<file path="config.mk">
export PLATFORM = asap7
export DESIGN_NAME = ena_burst_gen
export DESIGN_NICKNAME = d
export VERILOG_FILES = /design/src/rtl/ena_burst_gen.sv
export SDC_FILE = /design/constraint.sdc
export NUM_CORES = 1
export LEC_CHECK = 0
export BUFFER_PORTS_ARGS = -buffer_cell BUFx4_ASAP7_75t_R
export CORE_AREA = 1 1 7 8.4
export CORNER = BC
export CTS_CLUSTER_DIAMETER = 10
export DETAILED_ROUTE_END_ITERATION = 16
export DIE_AREA = 0 0 8 9.4
export PLACE_DENSITY = 0.84
export SLEW_MARGIN = 25
export SYNTH_ARGS = -nofsm -noshare
export SYNTH_HDL_FRONTEND = slang
export SYNTH_SLANG_ARGS = --single-unit
</file>
<file path="constraint.sdc">
# times in ps, capacitances in fF
create_clock -name clk -period 432 [get_ports clk]
set_input_delay 43.2 -clock clk [delete_from_list [all_inputs] [get_ports clk]]
set_output_delay 43.2 -clock clk [all_outputs]
set_load 3 [all_outputs]
</file>
<file path="src/rtl/ena_burst_gen.sv">
// rtl/ena_burst_gen.sv - burst enable sequencer for the event counter; optional ENA_BURST_ISSUED_EN adds the issued counter
module ena_burst_gen #(
    parameter int LEN_W = 8,
    parameter int DIV_W = 8
) (
    input  logic             clk,
    input  logic             reset,
    input  logic             req_valid,
    output logic             req_ready,
    input  logic [LEN_W-1:0] req_len,
    input  logic [DIV_W-1:0] req_div,
    input  logic             abort,
    output logic             ena,
    output logic             busy,
    output logic             done,
    output logic             aborted,
    output logic [LEN_W-1:0] issued
);

    typedef enum logic [1:0] {
        IDLE = 2'd0,
        RUN  = 2'd1,
        DONE = 2'd2
    } state_t;

    state_t           state;
    logic [DIV_W-1:0] div_q;
    logic [DIV_W-1:0] spc_q;
    logic             hs;
    logic             last_pulse;

    assign req_ready = (state == IDLE);
    assign hs        = req_valid && req_ready;

`ifdef ENA_BURST_ISSUED_EN
    logic [LEN_W-1:0] len_q;
    logic [LEN_W-1:0] cnt_q;

    // The pulse currently on ena is the last one when it brings the count up to len.
    assign last_pulse = ((cnt_q + LEN_W'(1)) == len_q);
    assign issued     = cnt_q;

    // Issued counter: cleared on handshake, counts every cycle ena was high.
    always_ff @(posedge clk) begin
        if (!reset) begin
            len_q <= '0;
            cnt_q <= '0;
        end else if (hs) begin
            len_q <= req_len;
            cnt_q <= '0;
        end else if (state == RUN && ena) begin
            cnt_q <= cnt_q + LEN_W'(1);
        end
    end
`else
    logic [LEN_W-1:0] rem_q;

    // Remaining pulses including the one currently on ena.
    assign last_pulse = (rem_q == LEN_W'(1));
    assign issued     = '0;

    // Down-counter on the latched length, decremented per issued pulse.
    always_ff @(posedge clk) begin
        if (!reset) begin
            rem_q <= '0;
        end else if (hs) begin
            rem_q <= req_len;
        end else if (state == RUN && ena) begin
            rem_q <= rem_q - LEN_W'(1);
        end
    end
`endif

    // Burst FSM; ena/busy/done are registered as the value for the next cycle.
    always_ff @(posedge clk) begin
        if (!reset) begin
            state   <= IDLE;
            ena     <= 1'b0;
            busy    <= 1'b0;
            done    <= 1'b0;
            aborted <= 1'b0;
            div_q   <= '0;
            spc_q   <= '0;
        end else begin
            case (state)
                IDLE: begin
                    done <= 1'b0;
                    if (hs) begin
                        div_q   <= req_div;
                        spc_q   <= '0;
                        aborted <= 1'b0;
                        if (req_len == '0) begin
                            state <= DONE;
                            done  <= 1'b1;
                        end else begin
                            state <= RUN;
                            busy  <= 1'b1;
                            ena   <= 1'b1;
                        end
                    end
                end
                RUN: begin
                    if (abort) begin
                        // A pulse scheduled for the next cycle is dropped.
                        state   <= DONE;
                        ena     <= 1'b0;
                        busy    <= 1'b0;
                        done    <= 1'b1;
                        aborted <= 1'b1;
                    end else if (ena) begin
                        if (last_pulse) begin
                            state <= DONE;
                            ena   <= 1'b0;
                            busy  <= 1'b0;
                            done  <= 1'b1;
                        end else begin
                            spc_q <= div_q;
                            ena   <= (div_q == '0);
                        end
                    end else begin
                        spc_q <= spc_q - DIV_W'(1);
                        ena   <= (spc_q == DIV_W'(1));
                    end
                end
                DONE: begin
                    state <= IDLE;
                    done  <= 1'b0;
                end
                default: begin
                    state <= IDLE;
                    ena   <= 1'b0;
                    busy  <= 1'b0;
                    done  <= 1'b0;
                end
            endcase
        end
    end

endmodule
</file>
==> results of run 1 <==
-- per-stage QoR --
step,cell area (um^2),util (%)
2_1_floorplan,25.3,-
3_3_place_gp,27.9,64.4
3_5_place_dp,27.9,64.4
4_1_cts,28.5,65.9
5_1_grt,28.5,65.9
6_report,28.5,65.9
-- sequential cells by signal (all words and copies together), names as in the netlist --
signal / cells
spc_q: 8
busy: 1
done: 1
aborted: 1
div_q: 8
ena: 1
rem_q: 8
state: 2
-- worst max-delay path: stages (launching register included) --
cell	delay, ps
DFFHQNx1	64
AND2x2	29
NAND2x1	54
AOI22x1	29
OA211x2	39
OA21x2	17
-- kinds of logic (layout without fill, tap and decap cells) --
kind of cell	after synthesis	after routing
other	1	8
AO/OA/AOI/OAI	58	58
buffers and inverters	33	46
flip-flops	30	30
AND/OR/NAND/NOR	69	69
XOR/XNOR	5	5
-- power groups by stage --
stage | clock, mW | combinational, mW | sequential (mW)
final | 0.0639 | 0.0794 | 0.127
after global routing | 0.0680 | 0.0824 | 0.128
after CTS | 0.0643 | 0.0792 | 0.127
after detailed placement | 0 | 0.0789 | 0.131
after global placement | 0 | 0.0780 | 0.131
after floorplan | 0 | 0.0720 | 0.127
-- routing by layer --
layer  global-route usage (%)  vias to the layer above
M5                       3.68                        0
M4                       2.53                       28
M7                          0                        -
M1                          -                      725
M6                          0                        0
M2                       15.7                      947
M3                       16.7                      101
-- synthesized netlist by cell type --
master,n,area [um^2]
AO222x2,1,0.175
AND2x2,11,0.962
AND5x2,1,0.292
AND4x2,1,0.117
AO21x1,12,1.05
NOR2x1,9,0.787
NAND2x1,14,1.22
NOR2x2,1,0.146
INVx6,1,0.117
DFFHQNx1,30,8.75
AOI211x1,2,0.350
BUFx6f,1,0.146
AND4x1,7,0.714
AO221x1,1,0.146
OR4x1,2,0.204
OR2x2,2,0.175
OR2x4,1,0.117
OA211x2,13,1.52
BUFx3,1,0.0875
OR3x1,2,0.175
XNOR2x2,4,0.642
BUFx2,17,1.24
AOI22x1,1,0.146
AND3x1,14,1.22
TIELOx1,1,0.0437
OAI22x1,3,0.437
AO32x1,6,0.700
OA21x2,14,1.43
AOI21x1,2,0.233
AND5x1,2,0.233
OR3x4,2,0.262
AO31x2,1,0.233
INVx1,13,0.569
XOR2x2,1,0.160
OAI21x1,2,0.233
-- cell usage in the layout, fill, tap and decap left out, types with 2 or more instances in the layout --
cell	instances
OAI21x1	2
INVx1	13
TIELOx1	8
DFFHQNx1	30
OA211x2	13
OR4x1	2
AND5x1	2
NAND2x1	14
OR2x2	2
XNOR2x2	4
AOI211x1	2
AO21x1	12
BUFx2	5
OR3x1	2
AOI21x1	2
AND2x2	11
AND4x1	7
OA21x2	14
AO32x1	6
NOR2x1	9
AND3x1	14
BUFx4	24
OAI22x1	3
OR3x4	2
INVx3	2
-- cell type report --
type / instances / area, um^2 / share of cell area, %
multi-input combinational: 132 / 14.1 / 49.4
inverter: 14 / 0.685 / 2.40
clock inverter: 2 / 0.146 / 0.511
tie: 8 / 0.350 / 1.23
timing repair buffer: 24 / 2.45 / 8.59
tap: 54 / 1.57 / 5.52
clock buffer: 6 / 0.481 / 1.69
sequential: 30 / 8.75 / 30.7
-- how the worst max path moves through the flow --
stage	startpoint	to	slack, ps
floorplan	rem_q[0]	rem_q[6]	252
global placement	state[1]	spc_q[1]	203
detailed placement	state[1]	spc_q[1]	198
CTS	state[1]	spc_q[1]	200
global route	state[1]	spc_q[1]	191
finish	state[1]	spc_q[1]	199
==> reports/metrics.yaml, run 1 <==
power_and_ir_drop:
  seqPwrFrac_pct: 47.0
  p_per_area_nw_per_um2: 9480
  p_sw_mw: 0.0874
  p_clk_share_pct: 23.7
  p_sw_share_pct: 32.3
  p_int_mw: 0.183
  power_leakage_nw: 17.7
  combinationalPowerShare_pct: 29.4
  worst_ir_drop_vdd_v: 0.00188
  power.total_mw: 0.270
sta:
  tns_ps: 0
  finalCritPeriodShare_pct: 54.0
  max_freq_mhz: 4290
  min_period_ps: 233
  skew_ps: 3.65
  worst_pin_slew_ps: 126
  setup_ws_ps: 199
  relSlewSlack_pct: 60.7
  holdWs_ps: 28.9
  slew_viol_final: 0
  finalSetupViolations: 0
  rsz0062_at_grt: "no"
  hold_viol: 0
final_layout:
  antenna_cells: 0
  fin_cells: 270
  n_fill_cell: 241
  area_growth_syn_to_layout_pct: 13.9
  layout-drive-gt1-share_pct: 39.8
  nets: 235
clock_tree:
  clk_latency_ps: 38
  cts.sinks: 30
  path_clk_slew_ps: 23
  cts_root_buf: "BUFx2"
  ctsResizeCount: 0
  postCtsSetupRepairBufs: 0
  cts_tree: "built"
  htreeDepth: 2
  clock_path_buffers: 2
  hold_buffers: 0
  cts_made_buffers: 5
detailed_routing:
  first_iter_violations: 52
  drt-m2-wl_um: 167
  wl_m4_um: 37
  ant_nets: 0
  wirelength_um: 460
  wl_per_cell_um: 1.70
  wl_m3_um: 229
  dr_total_vias: 1801
  via_per_inst: 6.67
  routed.top_layer: "M5"
  drc: 0
  drt_pass1_iterations: 2
worst_hold_path:
  min_path_type: "primary input to flip-flop"
  whs_path_depth: 2
  min_to: "div_q[2]"
  min_from: "req_div[2]"
synthesis:
  avgSynthCellArea_um2: 0.128
  synth_comb_area_leader: "compound AO/OA/AOI/OAI gates"
  seq_area_frac_synth_pct: 34.9
  ys_seq_elements: 30
  synth-compound-area-share_pct: 26.6
  netlist_instances: 196
  synthSimpleGateAreaFrac_pct: 26.5
  syn_area_um2: 25.0
  ys.warnings.count: 1
  synth_xor_area_share_pct: 3.20
  synth_fa_ha_area_share_pct: 0
  yosysUniqueCellTypes: 35
critical_path:
  crit_path_end_kind: "flip-flop"
  cp.required_ps: 472
  arrival_ps: 273
  r2r_slack_ps: 199
  worstSetupPathType: "flip-flop to flip-flop"
  startpoint_type: "flip-flop"
  ff2ff_path_depth: 5
  reg2reg_from: "state[1]"
  rr_endpoint: "spc_q[1]"
  critPathMaxFanout: 21
grt:
  grt_max_degree: 34
  grt_use_total_pct: 7.93
  grt_first_pass_wirelength_um: 772
  grt_pass1_vias: 1737
  overflow: 0
die:
  io-pin-count: 33
  rows: 27
  die_w_um: 8
  die_area_um2: 75.2
  initial_core_util_pct: 57.8
  core_um2: 43.3
  die_y_um: 9.40
placement:
  dpl_worst_slack_ps: 198
  dpl.hpwl_um: 338
  dp_cells: 262
  gp_congestion: 0.515
  io_buffer_count: 24
outcome:
  status: "finished clean"
flow_run:
  maxCapViolCount: 0
No activity file was read; power rests on OpenSTA's default activity.
==> run 2: changes to the inputs <==
CORE_AREA = 1 1 7.5 9   (was 1 1 7 8.4)
DIE_AREA = 0 0 8.5 10   (was 0 0 8 9.4)
PLACE_DENSITY = 0.76   (was 0.84)
clock period = 210 ps   (was 432 ps; I/O delays follow)
==> run 2 against run 1 <==
Final area is 3.8% higher. Critical path depth unchanged. Combinational power rose by 120%. Worst hold slack lost 23 ps. Fmax is 26% higher. Clock power rose to 3.4 times the previous value. Sequential share of layout area is 1.1 points lower. Clock skew is 0.98 ps lower. Register-to-register slack worse by 170 ps. Core utilization is 7.0 points lower. Setup slack got worse by 170 ps. Critical path type unchanged. Highest routed layer unchanged.
==> reports/metrics.yaml, run 2 (synthesis gave the netlist of run 1 again) <==
detailed_routing:
  wl_m4_um: 39
  wl_per_cell_um: 1.66
  wl_m3_um: 236
  dr_total_vias: 1832
  first_iter_violations: 45
  wirelength_um: 462
  drc: 0
  via_per_inst: 6.57
  drt_pass1_iterations: 3
  ant_nets: 0
  drt-m2-wl_um: 172
clock_tree:
  cts.sinks: 30
  hold_buffers: 0
  clk_latency_ps: 38
  cts_made_buffers: 5
  path_clk_slew_ps: 24
  htreeDepth: 2
  ctsResizeCount: 0
  cts_root_buf: "BUFx2"
  clock_path_buffers: 2
  cts_tree: "built"
  postCtsSetupRepairBufs: 0
final_layout:
  n_fill_cell: 291
  nets: 240
  final_cell_mix: "DFFHQNx1, BUFx4, AND3x1, NAND2x1, OA21x2"
  area_growth_syn_to_layout_pct: 18.2
  reg_top3: "div_q: 8 flops, rem_q: 8 flops, spc_q: 8 flops"
  layout-drive-gt1-share_pct: 41.2
  layout_commonest_cell: "DFFHQNx1"
  antenna_cells: 0
  fin_cells: 279
die:
  die_w_um: 8.50
  initial_core_util_pct: 49.8
  rows: 29
  die_area_um2: 85.0
  core_um2: 50.3
  io-pin-count: 33
  die_y_um: 10
critical_path:
  worstSetupPathType: "flip-flop to flip-flop"
  crit_path_end_kind: "flip-flop"
  arrival_ps: 216
  startpoint_type: "flip-flop"
  critPathMaxFanout: 9
  cp.required_ps: 241
placement:
  dp_cells: 271
  gp_congestion: 0.504
  io_buffer_count: 24
  dpl.hpwl_um: 343
sta:
  worst_pin_slew_ps: 49.4
  max_freq_mhz: 5390
  min_period_ps: 186
  rsz0062_at_grt: "no"
  slew_viol_final: 0
  skew_ps: 2.67
  finalSetupViolations: 0
  hold_viol: 0
  tns_ps: 0
  finalCritPeriodShare_pct: 88.4
  relSlewSlack_pct: 84.6
grt:
  grt_first_pass_wirelength_um: 760
  grt_max_degree: 34
  grt_use_total_pct: 7.22
  overflow: 0
  grt_pass1_vias: 1769
worst_hold_path:
  min_path_type: "primary input to flip-flop"
power_and_ir_drop:
  worst_ir_drop_vdd_v: 0.00506
  power_leakage_nw: 18.7
  p_per_area_nw_per_um2: 21900
outcome:
  status: "finished clean"
flow_run:
  maxCapViolCount: 0
==> run 2: changes by cell type in the layout (fill, tap and decap cells not counted) <==
cell and change:
BUFx24 +1, BUFx12 +1, BUFx3 +5, INVx3 -2
==> run 2: critical path, stage by stage, from the launching register on <==
cell and delay [ps]:
DFFHQNx1 59, INVx1 14, OR3x4 39, AOI22x1 23
AND4x1 26, OA21x2 16
==> run 2: path summary, 6_finish.rpt <==
check / slack, ps / end / startpoint / depth (start not counted)
worst max register to register: 24 / spc_q[2] / state[1] / 5
worst max-delay path: 24 / spc_q[2] / state[1] / 5
worst min-delay path: 6 / div_q[5] / req_div[5] / 2
worst min register to register: 39 / spc_q[5] / spc_q[5] / 1
==> run 2: metal layers <==
metal | global-route usage, % | part of all wire [%] | up-vias
M6 | 0 | 0 | 0
M4 | 3.40 | 8.4 | 22
M1 | - | - | 735
M2 | 15.0 | 37 | 972
M3 | 14.5 | 51 | 103
M7 | 0 | 0 | -
M5 | 2.24 | 3.0 | 0
==> run 2: metrics by stage <==
| stage | setup WS [ps] | hold WS, ps | util [%] | cell area, um^2 | total power [mW] |
|---|---|---|---|---|---|
| final | 24.3 | 6.12 | 58.8 | 29.6 | 0.648 |
| after global routing | 20.1 | 3.35 | 58.8 | 29.6 | 0.666 |
| after floorplan | 29.8 | 32.1 | - | 25.3 | 0.409 |
| after detailed placement | 22.3 | 38.4 | 56.5 | 28.4 | 0.435 |
| after global placement | 24.7 | 38.5 | 56.5 | 28.4 | 0.435 |
| after CTS | 24.1 | 5.23 | 58.8 | 29.6 | 0.651 |
==> run 2: area by class of cell <==
type                            count  area, um^2  share of cell area (%)
Clock buffer                        8        1.15                    3.89
Tie cell                            8       0.350                    1.18
Inverter                           14       0.685                    2.32
Sequential cell                    30        8.75                    29.6
Tap cell                           58        1.69                    5.71
Timing Repair Buffer               29        2.89                    9.75
Multi-Input combinational cell    132        14.1                    47.6
==> run 2: where the power goes <==
| group | switching [mW] | leakage (nW) | internal (mW) | total (mW) |
|---|---|---|---|---|
| combinational | 0.0782 | 12.9 | 0.0924 | 0.171 |
| clock | 0.0820 | 0.989 | 0.138 | 0.220 |
| sequential | 0.0196 | 4.87 | 0.238 | 0.258 |
==> run 3: changes to the inputs <==
clock period = 150 ps   (was 210 ps; I/O delays follow)
==> run 3 against run 2 <==
The run now ends with setup timing unresolved. Critical path depth is 1 higher. Clock power about the same. Core utilization increased by 12 points. Final cell count grew 19%. Sequential power up 36%. Non-clock buffer count up 53. Final area is 20% higher. Power grew 41%. Critical path type unchanged. Largest cell class unchanged.
==> reports/metrics.yaml, run 3 (synthesis gave the netlist of run 1 again) <==
outcome:
  status: "finished, violations left"
  failed_checks: "setup timing"
clock_tree:
  cts_tree: "built"
  clk_latency_ps: 38
  clock_path_buffers: 2
  cts_made_buffers: 5
  path_clk_slew_ps: 21
  htreeDepth: 2
  cts_root_buf: "BUFx2"
  cts.sinks: 30
sta:
  holdWs_ps: 2.22
  max_freq_mhz: 5960
  rsz0062_at_grt: "yes"
  min_period_ps: 168
  finalCritPeriodShare_pct: 112
  worst_pin_slew_ps: 51.6
  setup_ws_ps: -17.9
  slew_viol_final: 0
  tns_ps: -329
  finalSetupViolations: 31
  relSlewSlack_pct: 83.9
  hold_viol: 0
  skew_ps: 3.62
grt:
  grt_use_total_pct: 8.01
  grt_max_degree: 34
  grt_first_pass_wirelength_um: 860
  grt_pass1_vias: 1983
  overflow: 0
final_layout:
  reg_top3: "div_q: 8 flops, rem_q: 8 flops, spc_q: 8 flops"
  antenna_cells: 0
  multi_input_area_um2: 14.9
  layout-drive-gt1-share_pct: 56.6
  nets: 293
  final_cell_mix: "BUFx3, DFFHQNx1, BUFx4"
  n_fill_cell: 234
  regArea_um2: 8.78
  area_growth_syn_to_layout_pct: 41.4
  design_area_um2: 35.4
  layout_commonest_cell: "BUFx3"
detailed_routing:
  drt_pass1_iterations: 4
  via_per_inst: 6.15
  wirelength_um: 525
  first_iter_violations: 73
  ant_nets: 0
  drc: 0
  dr_total_vias: 2042
  wl_per_cell_um: 1.58
placement:
  dpl.hpwl_um: 369
  gp_congestion: 0.498
  io_buffer_count: 24
  post_dp_cell_area_um2: 31.9
die:
  initial_core_util_pct: 49.8
  die_w_um: 8.50
  die_area_um2: 85.0
  core_um2: 50.3
  rows: 29
  die_y_um: 10
  io-pin-count: 33
critical_path:
  arrival_ps: 197
  r2r_slack_ps: -18
  rr_endpoint: "rem_q[1]"
  crit_path_end_kind: "flip-flop"
  reg2reg_from: "state[1]"
  ff2ff_path_depth: 6
  cp.required_ps: 179
  worstSetupPathType: "flip-flop to flip-flop"
  startpoint_type: "flip-flop"
  critPathMaxFanout: 11
worst_hold_path:
  min_from: "req_div[6]"
  min_to: "div_q[6]"
  whs_path_depth: 2
  min_path_type: "primary input to flip-flop"
power_and_ir_drop:
  seqPwrFrac_pct: 38.3
  worst_ir_drop_vdd_v: 0.00712
  p_int_mw: 0.648
  power_leakage_nw: 25.1
  power.total_mw: 0.916
  p_sw_share_pct: 29.3
  p_sw_mw: 0.269
  p_per_area_nw_per_um2: 25900
  p_clk_share_pct: 24.1
  combinationalPowerShare_pct: 37.5
flow_run:
  maxCapViolCount: 0
## run 3: worst max path at each step
stage,endpoint,from,slack (ps)
3_3_place_gp,spc_q[4],rem_q[6],-23
5_1_grt,rem_q[1],state[0],-21
3_5_place_dp,spc_q[4],rem_q[6],-24
4_1_cts,rem_q[1],state[0],-17
2_1_floorplan,spc_q[1],rem_q[1],-25
6_report,rem_q[1],state[1],-18
## run 3: repair_timing
action / in CTS / in global routing
setup endpoints to repair: 30 / 31
hold endpoints to repair: 0 / 7
resized for setup: 15 / 8
hold buffers: 0 / 7
setup buffers: 6 / 9
pin swaps: 13 / 9
cloned: 1 / 0
## run 3: stage by stage
stage	setup slack, ps	std cells	util [%]
detailed placement	-23.8	303	63.5
global route	-21.2	332	70.3
global placement	-22.7	303	63.5
floorplan	-25.1	203	-
finish	-17.9	332	70.3
CTS	-16.9	318	67.5
## run 3: layout make-up
| class | count | area share [%] |
|---|---|---|
| clock buffer | 8 | 2.22 |
| multi-input combinational | 132 | 42.0 |
| timing repair buffer | 82 | 23.2 |
| sequential | 30 | 24.8 |
| tap | 58 | 4.78 |
| inverter | 14 | 2.02 |
| tie | 8 | 0.989 |
## run 3: metal layers
metal	GRT usage, %	routed length, um	up-vias	part of all wire [%]
M4	2.84	48	21	9.1
M5	2.44	16	0	3.0
M6	0	0	0	0
M7	0	0	-	0
M1	-	-	841	-
M3	15.9	264	110	50
M2	17.7	195	1070	37
## run 3: worst max-delay path: stages (launching register included)
cell and delay (ps):
DFFHQNx1 45, BUFx6f 20, AND3x4 21, AO31x2 24
OA21x2 18, AO21x1 12, OA211x2 19
## run 3: power by group through the flow
| stage | sequential, mW | combinational (mW) | clock, mW |
|---|---|---|---|
| floorplan | 0.367 | 0.217 | 0 |
| global placement | 0.362 | 0.298 | 0 |
| detailed placement | 0.362 | 0.298 | 0 |
| CTS | 0.351 | 0.322 | 0.222 |
| global route | 0.353 | 0.356 | 0.230 |
| finish | 0.351 | 0.344 | 0.221 |
